$ cat src/rtl/pipeline_hazard_ctrl.sv
// Hazard/stall sequencer for the 5-stage core: latch enables and flushes, memory-port arbitration, halt drain.
// Optional build macro PERF_CNT_EN adds saturating stall-cycle and flush-event counters.
module pipeline_hazard_ctrl #(
    parameter int REGW = 5,
    parameter int CNTW = 32
) (
    input  logic            CLK,
    input  logic            nRST,
    input  logic            ihit,
    input  logic            dhit,
    input  logic            mem_dREN,
    input  logic            mem_dWEN,
    input  logic            ex_dREN,
    input  logic [REGW-1:0] ex_wsel,
    input  logic [REGW-1:0] id_rs,
    input  logic [REGW-1:0] id_rt,
    input  logic            id_uses_rt,
    input  logic            id_jump,
    input  logic            id_halt,
    input  logic            ex_branch_taken,
    input  logic            wb_halt,
    output logic            imem_ren,
    output logic            dmem_req,
    output logic            pc_en,
    output logic            ifid_en,
    output logic            idex_en,
    output logic            exmem_en,
    output logic            memwb_en,
    output logic            ifid_flush,
    output logic            idex_flush,
    output logic            exmem_flush,
    output logic            halted,
    output logic [CNTW-1:0] stall_cycles,
    output logic [CNTW-1:0] flush_count
);

    typedef enum logic [1:0] {
        RUN     = 2'd0,
        MEMWAIT = 2'd1,
        DRAIN   = 2'd2,
        HALTED  = 2'd3
    } state_t;

    state_t state_q, state_d;
    logic   ret_drain_q, ret_drain_d;
    logic   mem_op;
    logic   mem_pend;
    logic   lu;

    assign mem_op   = mem_dREN | mem_dWEN;
    assign mem_pend = mem_op & ~dhit;
    assign lu       = ex_dREN & (ex_wsel != '0) &
                      ((ex_wsel == id_rs) | (id_uses_rt & (ex_wsel == id_rt)));
    assign halted   = (state_q == HALTED);

    always_comb begin
        state_d     = state_q;
        ret_drain_d = ret_drain_q;
        imem_ren    = 1'b0;
        dmem_req    = 1'b0;
        pc_en       = 1'b0;
        ifid_en     = 1'b0;
        idex_en     = 1'b0;
        exmem_en    = 1'b0;
        memwb_en    = 1'b0;
        ifid_flush  = 1'b0;
        idex_flush  = 1'b0;
        exmem_flush = 1'b0;

        case (state_q)
            RUN: begin
                if (mem_pend) begin
                    // Data access owns the single port until it completes.
                    dmem_req    = 1'b1;
                    ret_drain_d = 1'b0;
                    state_d     = MEMWAIT;
                end else begin
                    imem_ren = 1'b1;
                    dmem_req = mem_op;
                    if (ihit) begin
                        if (ex_branch_taken) begin
                            pc_en      = 1'b1;
                            ifid_en    = 1'b1;
                            idex_en    = 1'b1;
                            exmem_en   = 1'b1;
                            memwb_en   = 1'b1;
                            ifid_flush = 1'b1;
                            idex_flush = 1'b1;
                        end else if (lu) begin
                            idex_en    = 1'b1;
                            idex_flush = 1'b1;
                            exmem_en   = 1'b1;
                            memwb_en   = 1'b1;
                        end else begin
                            pc_en      = 1'b1;
                            ifid_en    = 1'b1;
                            idex_en    = 1'b1;
                            exmem_en   = 1'b1;
                            memwb_en   = 1'b1;
                            ifid_flush = id_jump;
                            if (id_halt) begin
                                state_d = DRAIN;
                            end
                        end
                    end
                end
            end

            DRAIN: begin
                if (wb_halt) begin
                    dmem_req   = mem_op;
                    ifid_en    = 1'b1;
                    ifid_flush = 1'b1;
                    idex_en    = 1'b1;
                    exmem_en   = 1'b1;
                    memwb_en   = 1'b1;
                    state_d    = HALTED;
                end else if (mem_pend) begin
                    dmem_req    = 1'b1;
                    ret_drain_d = 1'b1;
                    state_d     = MEMWAIT;
                end else if (ex_branch_taken) begin
                    // A taken branch older than the halt cancels the halt.
                    dmem_req   = mem_op;
                    pc_en      = 1'b1;
                    ifid_en    = 1'b1;
                    idex_en    = 1'b1;
                    exmem_en   = 1'b1;
                    memwb_en   = 1'b1;
                    ifid_flush = 1'b1;
                    idex_flush = 1'b1;
                    state_d    = RUN;
                end else begin
                    dmem_req   = mem_op;
                    ifid_en    = 1'b1;
                    ifid_flush = 1'b1;
                    idex_en    = 1'b1;
                    exmem_en   = 1'b1;
                    memwb_en   = 1'b1;
                end
            end

            MEMWAIT: begin
                dmem_req = 1'b1;
                if (dhit) begin
                    memwb_en    = 1'b1;
                    exmem_en    = 1'b1;
                    exmem_flush = 1'b1;
                    state_d     = ret_drain_q ? DRAIN : RUN;
                end
            end

            default: begin
                state_d = HALTED;
            end
        endcase
    end

    always_ff @(posedge CLK or negedge nRST) begin
        if (!nRST) begin
            state_q     <= RUN;
            ret_drain_q <= 1'b0;
        end else begin
            state_q     <= state_d;
            ret_drain_q <= ret_drain_d;
        end
    end

`ifdef PERF_CNT_EN
    logic [CNTW-1:0] stall_cycles_q, stall_cycles_d;
    logic [CNTW-1:0] flush_count_q, flush_count_d;

    always_comb begin
        stall_cycles_d = stall_cycles_q;
        flush_count_d  = flush_count_q;
        if (!pc_en && (state_q != HALTED) && !(&stall_cycles_q)) begin
            stall_cycles_d = stall_cycles_q + CNTW'(1);
        end
        if ((ifid_flush | idex_flush | exmem_flush) && !(&flush_count_q)) begin
            flush_count_d = flush_count_q + CNTW'(1);
        end
    end

    always_ff @(posedge CLK or negedge nRST) begin
        if (!nRST) begin
            stall_cycles_q <= '0;
            flush_count_q  <= '0;
        end else begin
            stall_cycles_q <= stall_cycles_d;
            flush_count_q  <= flush_count_d;
        end
    end

    assign stall_cycles = stall_cycles_q;
    assign flush_count  = flush_count_q;
`else
    assign stall_cycles = '0;
    assign flush_count  = '0;
`endif

endmodule

$ cat config.mk
export PLATFORM = asap7
export DESIGN_NAME = pipeline_hazard_ctrl
export DESIGN_NICKNAME = d
export VERILOG_FILES = /design/src/rtl/pipeline_hazard_ctrl.sv
export SDC_FILE = /design/constraint.sdc
export NUM_CORES = 1
export LEC_CHECK = 0
export BUFFER_PORTS_ARGS = -buffer_cell BUFx4_ASAP7_75t_R
export CAP_MARGIN = 20
export CELL_PAD_IN_SITES_DETAIL_PLACEMENT = 0
export CELL_PAD_IN_SITES_GLOBAL_PLACEMENT = 1
export CORE_MARGIN = 1
export CORE_UTILIZATION = 25
export CORNER = BC
export CTS_BUF_LIST = BUFx16f_ASAP7_75t_R
export DETAILED_ROUTE_END_ITERATION = 10
export PLACE_DENSITY = 0.91
export SLEW_MARGIN = 5
export SYNTH_ARGS = -nofsm -noshare
export SYNTH_HDL_FRONTEND = slang
export SYNTH_SLANG_ARGS = --single-unit
$ cat constraint.sdc
# times in ps, capacitances in fF
create_clock -name CLK -period 490 [get_ports CLK]
set_input_delay 98 -clock CLK [delete_from_list [all_inputs] [get_ports CLK]]
set_output_delay 98 -clock CLK [all_outputs]
set_load 10 [all_outputs]
# --- Word level (Yosys, flattened, before mapping) ---
# Cells that the tools add are included.
word_totals:
  regBits: 3
  elab_cells: 74
op_classes:
  mux: 46
  bitwise_logic: 7
  n_reduce_logical: 5
  eq_ne: 14
op_table:
  columns: ["op", "count"]
  rows:
  - ["two-way mux 1 bit", 27]
  - ["two-way mux 2 bit", 10]
  - ["inequality test 3 bit (second input constant)", 4]
  - ["case mux 1 bit (2 select lines)", 6]
  - ["== test 5 bit", 2]
  - ["inequality test 2 bit (second input constant)", 4]
  - ["case mux 1 bit (3 select lines)", 2]
  - ["case mux 2 bit (3 select lines)", 1]
  - ["AND reduction 6 bit", 1]
  - ["nonzero test 5 bit", 1]
  - ["bitwise AND 1 bit", 4]
  - ["== test 2 bit (second input constant)", 2]
  - ["inequality test 4 bit (second input constant)", 1]
  - ["AND reduction 4 bit", 1]
  - ["== test 2 x 1 -> 1 bit (second input constant)", 1]
  - ["logical NOT 2 bit", 1]
  - ["bitwise OR 1 bit", 2]
  - ["nonzero test 2 bit", 1]
  - ["NOT 1 bit", 1]

# --- Logic depth before layout (Yosys ltp) ---
# Gate-level depths: netlist of the first run.
depth:
  word_depth: 9
  depth_mapped: 6
  mapped_depth_nobuf: 5

# --- Worst setup path before layout of the first run ---
# Ideal clock, no wire load.
synth_timing:
  path_type: "input -> output"
  from: "input mem_dREN"
  to: "output memwb_en"
  n_path_buf: 1
  cell_stages: 5
  t_arrival_ps: 240.1
  path_slack_ps: 151.9
  cell_sequence: "NOR2x1 OR2x2 OA211x2 OR3x1 BUFx2"
synth_between:
  elab_chain_cells: 5
synth_lines:
  columns: ["item", "line_no", "source"]
  rows:
  - ["start: declaration", "11", "input logic mem_dREN,"]
  - ["bitwise OR 1 bit (*)", "50", "assign mem_op = mem_dREN | mem_dWEN;"]
  - ["bitwise AND 1 bit (*)", "51", "assign mem_pend = mem_op & ~dhit;"]
  - ["two-way mux 1 bit (2 in series)", null, null]
  - ["case mux 1 bit (3 select lines) (*)", null, null]
  - ["end: declaration", "28", "output logic memwb_en,"]
# Every way passes the cells marked *; elsewhere a longest branch is shown, timed or not.

# --- Worst setup path after layout of the first run ---
layout_timing:
  from: "input ex_wsel[4]"
  to: "output ifid_flush"
layout_between:
  elab_chain_cells: 9
layout_lines:
  columns: ["item", "line_no", "source"]
  rows:
  - ["start: declaration", "14", "input logic [REGW-1:0] ex_wsel,"]
  - ["== test 5 bit", "53", "((ex_wsel == id_rs) | (id_uses_rt & (ex_wsel == id_rt)));"]
  - ["bitwise AND 1 bit", "53", null]
  - ["bitwise OR 1 bit", "53", null]
  - ["bitwise AND 1 bit (*)", "52", "assign lu = ex_dREN & (ex_wsel != '0) &"]
  - ["two-way mux 1 bit (*)", "89", "end else if (lu) begin"]
  - ["two-way mux 1 bit (*)", "81", "if (ex_branch_taken) begin"]
  - ["two-way mux 1 bit (*)", "80", "if (ihit) begin"]
  - ["two-way mux 1 bit (*)", "72", "if (mem_pend) begin"]
  - ["case mux 1 bit (2 select lines) (*)", "70", "case (state_q)"]
  - ["end: declaration", "29", "output logic ifid_flush,"]
# Marks and branches as above.

==> summary.md, run 1 <==
| Metric | Value |
|---|---|
| Largest fanout on the critical path | `5` |
| Pleak | `0.00930 uW` |
| Post_cts resized | `0` |
| Clk sinks | `3` |
| Synth area leader | `BUFx2` |
| Commonest non-fill, non-tap cell in the layout | `TIELOx1` |
| Data arrival, critical path | `roughly 240 ps` |
| First-pass GRT wire length | `402 um` |
| Slowest Stage Delay on Critical Path | `28 ps` |
| Clock transition at the registers of the reported paths | `5 ps` |
| CTS H-tree lvls | `1` |
| Critical path data required time | `392 ps` |
| Critical Path Most Common Cell | `BUFx4` |
| Logic gate share of total power | `a little under two thirds` |
| Min Tclk post-route | `341 ps` |
| CP Capture Type | `primary output` |
| Final antenna diode count | `0` |
| Least-Margin Pin Slew | `53.3 ps` |
| CTS tree | `built` |
| Drt pass-1 iters | `3` |
| Core area | `46.7 sq um` |
| Status | `finished clean` |
| Filler cells | `246` |
| Worst skew pair latency | `26 ps` |
| #FFs+latches synth | `3` |
| Die Span X | `8.97 um` |
| Core Util, Final | `34.8%` |
| Final slew viol count | `0` |
| Number of buffers inserted by port buffering | `37` |
| Vias in the first global route | `about 1.0k` |
| Initial Util | `about a quarter` |
| Register area share after synthesis | `roughly a tenth` |
| Psw | `125 uW` |
| RSZ-0062 raised after global routing | `no` |
| Critical path startpoint category | `primary input` |
| Design area | `16.2 sq um` |
| Post-DR wirelength/cell | `1.28 um` |
| Total wire length | `276 um` |
| Final setup vio count | `0` |
| Synth top area share | `between 30 and 40%` |
| GRT Util Overall | `3.96%` |
| Synth Warn # | `1` |
| Row cnt | `25` |
| DRC viols | `0` |
| Yosys cell types | `26` |
| Total CTS buffers | `3` |
| Most frequent cells in the layout | `TIELOx1 (64), BUFx4 (37), INVx1 (8)` |
| Cell Int Power | `122 uW` |
| Via density | `approximately 4.4` |
| Iter 0 DRT Violations | `20` |
| Clock share of power | `26.6%` |
| Final hold viol count | `0` |
| Worst path slowest cell | `AO221x2` |
| Gate Count Post-Synth | `128` |
| Post-CTS Repair Setup Buffers | `0` |
| Via Count | `942` |
| Maximum vdd drop | `about 2.5 mV` |
| Clk_skew | `0.804 ps` |
| Post-DP HPWL | `261 um` |
| Worst Hold Class | `reg -> reg` |
| Die height | `8.97 um` |
| Wire length on M4 | `approximately 57 um` |
| Setup tns final | `0 ps` |
| M2 WL | `around 73 um` |
| Total global routing overflow | `0` |
| Max-Cap Viols | `0` |
| Power Density | `approximately 15000 nW/um^2` |
| Synth area leaders | `BUFx2 (40%), DFFASRHQNx1 (9.4%), XNOR2x2 (7.9%)` |
| Cell Area, Synth | `12.1 sq um` |
| Slew HR | `83.4%` |
| Post-route ant nets | `0` |
| Fin crit share | `between 60% and 70%` |
| Placer Congestion | `0.483` |
| Hold_buf cts | `0` |
| Max Root-Sink Buffers | `2` |
| Top Ports | `102` |
| CTS root buffer | `BUFx16f` |
| Peak Freq | `2.93 GHz` |
| Seq pwr share | `about a tenth` |
| Cells along the critical path | `BUFx4 > XNOR2x1 > AND4x1 > AND3x1 > OAI21x1 > AO221x2 > BUFx4` |
| Final #Nets | `between 150 and 200` |
| Crit path kind | `in -> out` |
| Sw Ratio | `between 50% and 60%` |
| Pin count of the biggest net entering global routing | `10` |
| Area after DPL | `15.2 sq um` |
| P&R area growth vs syn | `33.8%` |
| Routed M3 length | `86 um` |
| Synth Area per Inst | `0.0948 sq um` |
| Share of cells above drive strength 1 | `38.6%` |
| Die footprint | `80.4 sq um` |
==> cells in the mapped netlist, drive strengths merged <==
master / number
AND3: 3
AND5: 1
OA21: 7
OR4: 1
XNOR2: 10
AO221: 1
INV: 7
TIEHI: 1
AND4: 2
OR3: 2
OR2: 3
NAND2: 1
AO22: 1
AO31: 1
OAI21: 1
BUF: 68
AO32: 1
OA211: 1
DFFASRHQN: 3
TIELO: 1
AOI21: 3
NOR2: 3
AND2: 4
AO21: 2
==> worst max-delay path, delay by kind of cell <==
kind	cells	cell delay, ps
AO/OA/AOI/OAI	2	43
XOR/XNOR	1	16
buffers and inverters	2	42
AND/OR/NAND/NOR	2	41
==> cells by family after synthesis <==
group                  synth area share, %
buffers and inverters                 43.6
AND/OR/NAND/NOR                       15.1
AO/OA/AOI/OAI                         17.4
XOR/XNOR                              13.7
flip-flops                            9.38
other                                0.721
==> per-stage QoR <==
stage / hold WS [ps] / instances / power, uW / worst slack [ps]
2_1_floorplan: 47.3 / 193 / 164 / 152
3_3_place_gp: 49.0 / 212 / 181 / 149
3_5_place_dp: 49.0 / 212 / 181 / 148
4_1_cts: 49.3 / 216 / 248 / 148
5_1_grt: 50.6 / 216 / 253 / 146
6_report: 48.8 / 216 / 247 / 149
==> layer usage <==
| layer | up-vias | part of all wire [%] | global-route usage, % |
|---|---|---|---|
| M1 | 347 | - | - |
| M2 | 413 | 26 | 6.44 |
| M3 | 119 | 31 | 5.41 |
| M4 | 61 | 21 | 3.57 |
| M5 | 2 | 21 | 4.95 |
| M6 | 0 | 0 | 0 |
| M7 | - | 0 | 0 |
==> power groups by stage <==
stage	clock (uW)	sequential [uW]	combinational (uW)
2_1_floorplan	0	18.0	146
3_3_place_gp	0	24.1	157
6_report	65.8	23.9	157
3_5_place_dp	0	24.0	157
5_1_grt	67.0	24.5	162
4_1_cts	66.4	23.9	158
==> state kept, by name (all words and copies together) (netlist names) <==
name,flops
state_q,2
ret_drain_q,1
==> path summary, 6_finish.rpt <==
kind	startpoint	endpoint	slack [ps]	cells after the start
max	ex_wsel[4]	ifid_flush	149	7
min	ret_drain_q	ret_drain_q	49	2
max reg2reg	state_q[1]	state_q[1]	320	5
min reg2reg	ret_drain_q	ret_drain_q	49	2
max in group asynchronous	nRST	state_q[0]	411	1
min in group asynchronous	nRST	ret_drain_q	68	1
==> layout make-up <==
cell class | count | area, sq um | share of cell area, %
repair buffers | 37 | 3.78 | 23.3
inverters | 7 | 0.306 | 1.89
flip-flops and latches | 3 | 1.14 | 7.01
multi-input cells | 48 | 5.61 | 34.6
tie cells | 67 | 2.93 | 18.1
clock buffers | 3 | 0.962 | 5.93
well taps | 50 | 1.46 | 8.98
clock inverters | 1 | 0.0437 | 0.270
Note: power is estimated with default switching activity, not from simulation.
==> run 2, diff against run 1 <==
Settings changed: CORE_UTILIZATION 25 to 21, PLACE_DENSITY 0.91 to 0.82.
Clock period 490 ps to 285 ps, I/O delays scaled along.
==> run 2 against run 1 <==
Net effect:
- power increased by 73%
- critical path depth unchanged
- die area increased by 15%
- first-iteration DRC count decreased by 65%
- final cell count increased by 2.3%
- combinational power increased by 78%
==> summary.md, run 2 (synthesized netlist as in run 1, its figures left out) <==
| Metric | Value |
|---|---|
| Status | `finished clean` |
| M2 WL | `65 um (-11%)` |
| Clk_skew | `0.561 ps (-0.243 ps)` |
| Final antenna diode count | `0 (unchanged)` |
| Slew HR | `84.7% (+1.3 points)` |
| Area after DPL | `15.4 sq um (+1.3%)` |
| Drt pass-1 iters | `3 (unchanged)` |
| Vias in the first global route | `1018 (+0.39%)` |
| Power Density | `26100 nW/um^2 (+71%)` |
| RSZ-0062 raised after global routing | `no` |
| Via density | `4.24 (-2.9%)` |
| First-pass GRT wire length | `398 um (-1.0%)` |
| Largest fanout on the critical path | `5 (unchanged)` |
| Final slew viol count | `0 (unchanged)` |
| GRT Util Overall | `3.44% (-0.52 points)` |
| Hold_buf cts | `0 (unchanged)` |
| DRC viols | `0 (unchanged)` |
| Final setup vio count | `0 (unchanged)` |
| Data arrival, critical path | `202 ps (-41 ps)` |
| Setup tns final | `0 ps (unchanged)` |
| Wire length on M4 | `73 um (+28%)` |
| Worst skew pair latency | `26 ps (about the same)` |
| Post-DP HPWL | `269 um (+2.9%)` |
| Row cnt | `27 (+8.0%)` |
| Core area | `55.1 sq um (+18%)` |
| Pleak | `0.00938 uW (+0.93%)` |
| Post-DR wirelength/cell | `1.28 um (+0.22%)` |
| CP Capture Type | `primary output` |
| Clk sinks | `3 (unchanged)` |
| CTS H-tree lvls | `1 (unchanged)` |
| Total CTS buffers | `3 (unchanged)` |
| Top Ports | `102 (unchanged)` |
| CTS tree | `built` |
| P&R area growth vs syn | `35.5%` |
| Area of the multi-input gates | `5.61 sq um (unchanged)` |
| Max-Cap Viols | `0 (unchanged)` |
| Largest Register | `state_q` |
| Initial Util | `22.0% (-4.0 points)` |
| Post-CTS Repair Setup Buffers | `0 (unchanged)` |
| Register-to-register setup slack | `144 ps (-176 ps)` |
| Iter 0 DRT Violations | `7 (-65%)` |
| Post_cts resized | `0 (unchanged)` |
| Max reg flops | `2 (unchanged)` |
| Final hold viol count | `0 (unchanged)` |
| Cells after DPL | `217 (+2.4%)` |
| Clock transition at the registers of the reported paths | `5 ps (about the same)` |
| Final cell count without fillers | `221 (+2.3%)` |
| Number of buffers inserted by port buffering | `37 (unchanged)` |
| Fin crit share | `approximately nine tenths` |
| Min Tclk post-route | `259 ps` |
| Total wire length | `283 um (+2.5%)` |
| Die height | `9.60 um (+7.1%)` |
| Total global routing overflow | `0 (unchanged)` |
| CTS root buffer | `BUFx16f` |
| Top Registers | `state_q x2, ret_drain_q x1` |
| Die footprint | `92.2 sq um (+15%)` |
| Critical path startpoint category | `primary input` |
| Storage cell area | `1.14 sq um (unchanged)` |
| Design area | `16.4 sq um (+1.3%)` |
| Worst Hold Class | `in -> async` |
| Least-Margin Pin Slew | `49.0 ps (-4.29 ps)` |
| Post-route ant nets | `0 (unchanged)` |
| Final #Nets | `195 (+0.52%)` |
| Max Root-Sink Buffers | `2 (unchanged)` |
| Crit path kind | `in -> out` |
| Routed M3 length | `94 um (+9.3%)` |
| Commonest non-fill, non-tap cell in the layout | `TIELOx1` |
| Die Span X | `9.60 um (+7.1%)` |
| Most frequent cells in the layout | `TIELOx1 (64), BUFx4 (37), INVx1 (8)` |
| Peak Freq | `3.87 GHz` |
| Via Count | `936 (-0.64%)` |
| Worst Reg-to-Reg Cells | `5 (unchanged)` |
| Pwr Total | `428 uW (+73%)` |
| Filler cells | `293 (+19%)` |
| Share of cells above drive strength 1 | `38.9% (+0.37 points)` |
| Placer Congestion | `0.481 (-0.50%)` |
| Critical path data required time | `228 ps (-164 ps)` |
| Maximum vdd drop | `4.54 mV (+78%)` |
| Pin count of the biggest net entering global routing | `9 (-1)` |
-- run 2: cell types whose count changed in the layout (fill, tap and decap cells not counted), sizes merged --
cell / delta
BUF: +1
-- run 2: layout make-up --
| type | count | area share, % |
|---|---|---|
| Multi-Input combinational cell | 48 | 34.2 |
| Clock inverter | 1 | 0.266 |
| Timing Repair Buffer | 38 | 23.5 |
| Tap cell | 54 | 9.58 |
| Sequential cell | 3 | 6.92 |
| Clock buffer | 3 | 5.86 |
| Tie cell | 67 | 17.8 |
| Inverter | 7 | 1.86 |
-- run 2: path summary, 6_finish.rpt --
path | from | endpoint
max in group asynchronous | nRST | state_q[0]
min in group CLK | ret_drain_q | ret_drain_q
hold / removal | nRST | ret_drain_q
setup reg to reg | state_q[1] | state_q[1]
hold reg to reg | ret_drain_q | ret_drain_q
setup / recovery | ex_wsel[4] | ifid_flush
-- run 2: report_power, final --
part / leakage [uW] / internal, uW / switching [uW]
logic: 0.00800 / 88.1 / 191
clock network: 0.000995 / 96.1 / 17.0
registers: 0.000385 / 28.3 / 7.47
total: 0.00938 / 213 / 215
-- run 2: critical path: stages --
cell     delay (ps)
BUFx4            17
XNOR2x1          16
AND4x1           22
AND3x1           19
OAI21x1          15
AO221x2          28
BUFx4            25
-- run 2: layer usage --
layer  vias up  part of all wire, %  track usage [%]
M4          56                   26             4.33
M6           0                    0                0
M5           2                   18             3.48
M2         412                   23             4.94
M7           -                    0                0
M1         350                    -                -
M3         116                   33             4.91
-- run 2: stage by stage --
stage	worst slack, ps	util, %	hold slack (ps)
6_report	26.5	29.8	27.5
5_1_grt	22.5	29.8	27.3
4_1_cts	25.9	29.8	27.3
3_5_place_dp	25.9	28.0	49.5
3_3_place_gp	26.2	28.0	49.3
2_1_floorplan	28.9	-	40.1
==> run 3, diff against run 2 <==
Settings changed: CORE_UTILIZATION 21 to 25, GPL_TIMING_DRIVEN set to 1, PLACE_DENSITY 0.82 to 0.91.
Clock period 285 ps to 332 ps, I/O delays scaled along.
==> run 3 against run 2 <==
Net effect:
- final area down 1.2%
- power is 15% lower
- register-to-register slack better by 18 ps
- wire length decreased by 3.5%
- non-clock buffer count down 1
- via count shrank 1.5%
- utilization rose by 5.0 points
- clock-buffer cell count unchanged
- largest cell class unchanged
==> summary.md, run 3 (synthesized netlist as in run 1, its figures left out) <==
| Metric | Value |
|---|---|
| RSZ-0062 raised after global routing | `no` |
| Pleak | `0.00930 uW (-0.93%)` |
| Final antenna diode count | `0 (unchanged)` |
| Critical path's top delay family | `compound AO/OA/AOI/OAI gates` |
| Iter 0 DRT Violations | `27 (+20)` |
| CTS tree | `built` |
| Die height | `8.97 um (-6.6%)` |
| Slowest Stage Delay on Critical Path | `28 ps (about the same)` |
| Final slew viol count | `0 (unchanged)` |
| Most frequent cells in the layout | `TIELOx1 (64), BUFx4 (37), INVx1 (8)` |
| Cell Int Power | `180 uW (-15%)` |
| Via density | `4.27 (+0.78%)` |
| Row cnt | `25 (-7.4%)` |
| Min Tclk post-route | `roughly 280 ps` |
| Hold_buf cts | `0 (unchanged)` |
| Max-Cap Viols | `0 (unchanged)` |
| Clk_skew | `0.736 ps (+0.175 ps)` |
| Total CTS buffers | `3 (unchanged)` |
| Commonest non-fill, non-tap cell in the layout | `TIELOx1` |
| CTS H-tree lvls | `1 (unchanged)` |
| Worst Hold Class | `in -> async` |
| Top Ports | `102 (unchanged)` |
| Top Registers | `state_q x2, ret_drain_q x1` |
| Peak Freq | `3.59 GHz` |
| DRC viols | `0 (unchanged)` |
| Sw Ratio | `50.6% (+0.30 points)` |
| CP Capture Type | `primary output` |
| Setup tns final | `0 ps (unchanged)` |
| Max reg flops | `2 (unchanged)` |
| Clock transition at the registers of the reported paths | `5 ps (about the same)` |
| Largest Register | `state_q` |
| M3 GRT Util | `5.77% (+0.86 points)` |
| Power Density | `22500 nW/um^2 (-14%)` |
| Initial Util | `26.0% (+4.0 points)` |
| Post_cts resized | `0 (unchanged)` |
| Most used routing layer | `M2` |
| Die footprint | `80.4 sq um (-13%)` |
| Final setup vio count | `0 (unchanged)` |
| GR Util M2 | `6.31% (+1.4 points)` |
| P&R area growth vs syn | `33.8%` |
| Worst skew pair latency | `26 ps (about the same)` |
| Area after DPL | `15.2 sq um (-1.3%)` |
| Vias in the first global route | `1037 (+1.9%)` |
| Number of buffers inserted by port buffering | `37 (unchanged)` |
| Logic gate share of total power | `63.7% (-1.5 points)` |
| Critical Path Most Common Cell | `BUFx4` |
| Design area | `16.2 sq um (-1.2%)` |
| Post-DP HPWL | `261 um (-2.9%)` |
| Post-DR wirelength/cell | `1.26 um (-1.3%)` |
| Largest fanout on the critical path | `5 (unchanged)` |
| Maximum vdd drop | `3.94 mV (-13%)` |
| Cells along the critical path | `BUFx4 > XNOR2x1 > AND4x1 > AND3x1 > OAI21x1 > AO221x2 > BUFx4` |
| Post-route ant nets | `0 (unchanged)` |
| Status | `finished clean` |
| Drt pass-1 iters | `3 (unchanged)` |
| Data arrival, critical path | `212 ps (+10 ps)` |
| Placer Congestion | `0.483 (+0.52%)` |
| Core Util, Final | `34.8% (+5.0 points)` |
| Post-CTS Repair Setup Buffers | `0 (unchanged)` |
| Final cell count without fillers | `216 (-2.3%)` |
| Worst path depth | `7 (unchanged)` |
| Worst Reg-to-Reg Cells | `5 (unchanged)` |
| Least-Margin Pin Slew | `53.6 ps (+4.64 ps)` |
| Critical path data required time | `266 ps (+38 ps)` |
| M4 Usage GRT | `3.52% (-0.82 points)` |
| Filler cells | `242 (-17%)` |
| Pwr Total | `365 uW (-15%)` |
| Clk sinks | `3 (unchanged)` |
| Total wire length | `273 um (-3.5%)` |
| Critical path startpoint category | `primary input` |
| First-pass GRT wire length | `407 um (+2.3%)` |
| Clock share of power | `26.7% (+0.3 points)` |
| Share of cells above drive strength 1 | `38.6% (-0.37 points)` |
| Worst path slowest cell | `AO221x2` |
| Fin crit share | `83.8%` |
| Final #Nets | `194 (-0.51%)` |
| Final hold viol count | `0 (unchanged)` |
| Cells after DPL | `212 (-2.3%)` |
| Psw | `185 uW (-14%)` |
| Via Count | `922 (-1.5%)` |
| GRT Util Overall | `3.99% (+0.55 points)` |
| Crit path kind | `in -> out` |
| Die Span X | `8.97 um (-6.6%)` |
| Core area | `46.7 sq um (-15%)` |
| Max Root-Sink Buffers | `2 (unchanged)` |
| CTS root buffer | `BUFx16f` |
| Total global routing overflow | `0 (unchanged)` |
| Pin count of the biggest net entering global routing | `10 (+1)` |
| Slew HR | `83.3% (-1.4 points)` |
| Buf/Inv on CP | `2 (unchanged)` |
| Seq pwr share | `9.6% (+1.2 points)` |
-- run 3: per-layer routing --
layer,wire length (um),vias to the layer above
M3,85,115
M2,76,405
M4,56,55
M7,0,-
M1,-,347
M5,55,0
M6,0,0
-- run 3: final cells by class --
class / count / area (sq um) / share of cell area, %
well taps: 50 / 1.46 / 8.98
clock inverters: 1 / 0.0437 / 0.270
multi-input cells: 48 / 5.61 / 34.6
tie cells: 67 / 2.93 / 18.1
clock buffers: 3 / 0.962 / 5.93
inverters: 7 / 0.306 / 1.89
flip-flops and latches: 3 / 1.14 / 7.01
repair buffers: 37 / 3.78 / 23.3
-- run 3: path summary, 6_finish.rpt --
| path | slack, ps | startpoint | endpoint |
|---|---|---|---|
| min in group CLK | 49 | ret_drain_q | ret_drain_q |
| max in group asynchronous | 285 | nRST | ret_drain_q |
| worst min register to register | 49 | ret_drain_q | ret_drain_q |
| worst max-delay path | 54 | ex_wsel[4] | ifid_flush |
| worst min-delay path | 37 | nRST | state_q[0] |
| worst max register to register | 162 | state_q[1] | state_q[1] |
-- run 3: power by group through the flow --
stage | clock network (uW) | logic (uW) | registers (uW)
4_1_cts | 97.9 | 232 | 35.2
6_report | 97.3 | 232 | 35.1
3_3_place_gp | 0 | 232 | 35.6
2_1_floorplan | 0 | 215 | 26.5
5_1_grt | 99.9 | 238 | 36.0
3_5_place_dp | 0 | 232 | 35.4
-- run 3: per-stage QoR --
| stage | hold slack, ps | setup WS [ps] |
|---|---|---|
| 3_3_place_gp | 49.0 | 54.5 |
| 2_1_floorplan | 47.3 | 57.1 |
| 3_5_place_dp | 49.0 | 53.1 |
| 5_1_grt | 36.3 | 49.3 |
| 6_report | 36.8 | 53.7 |
| 4_1_cts | 36.6 | 53.1 |
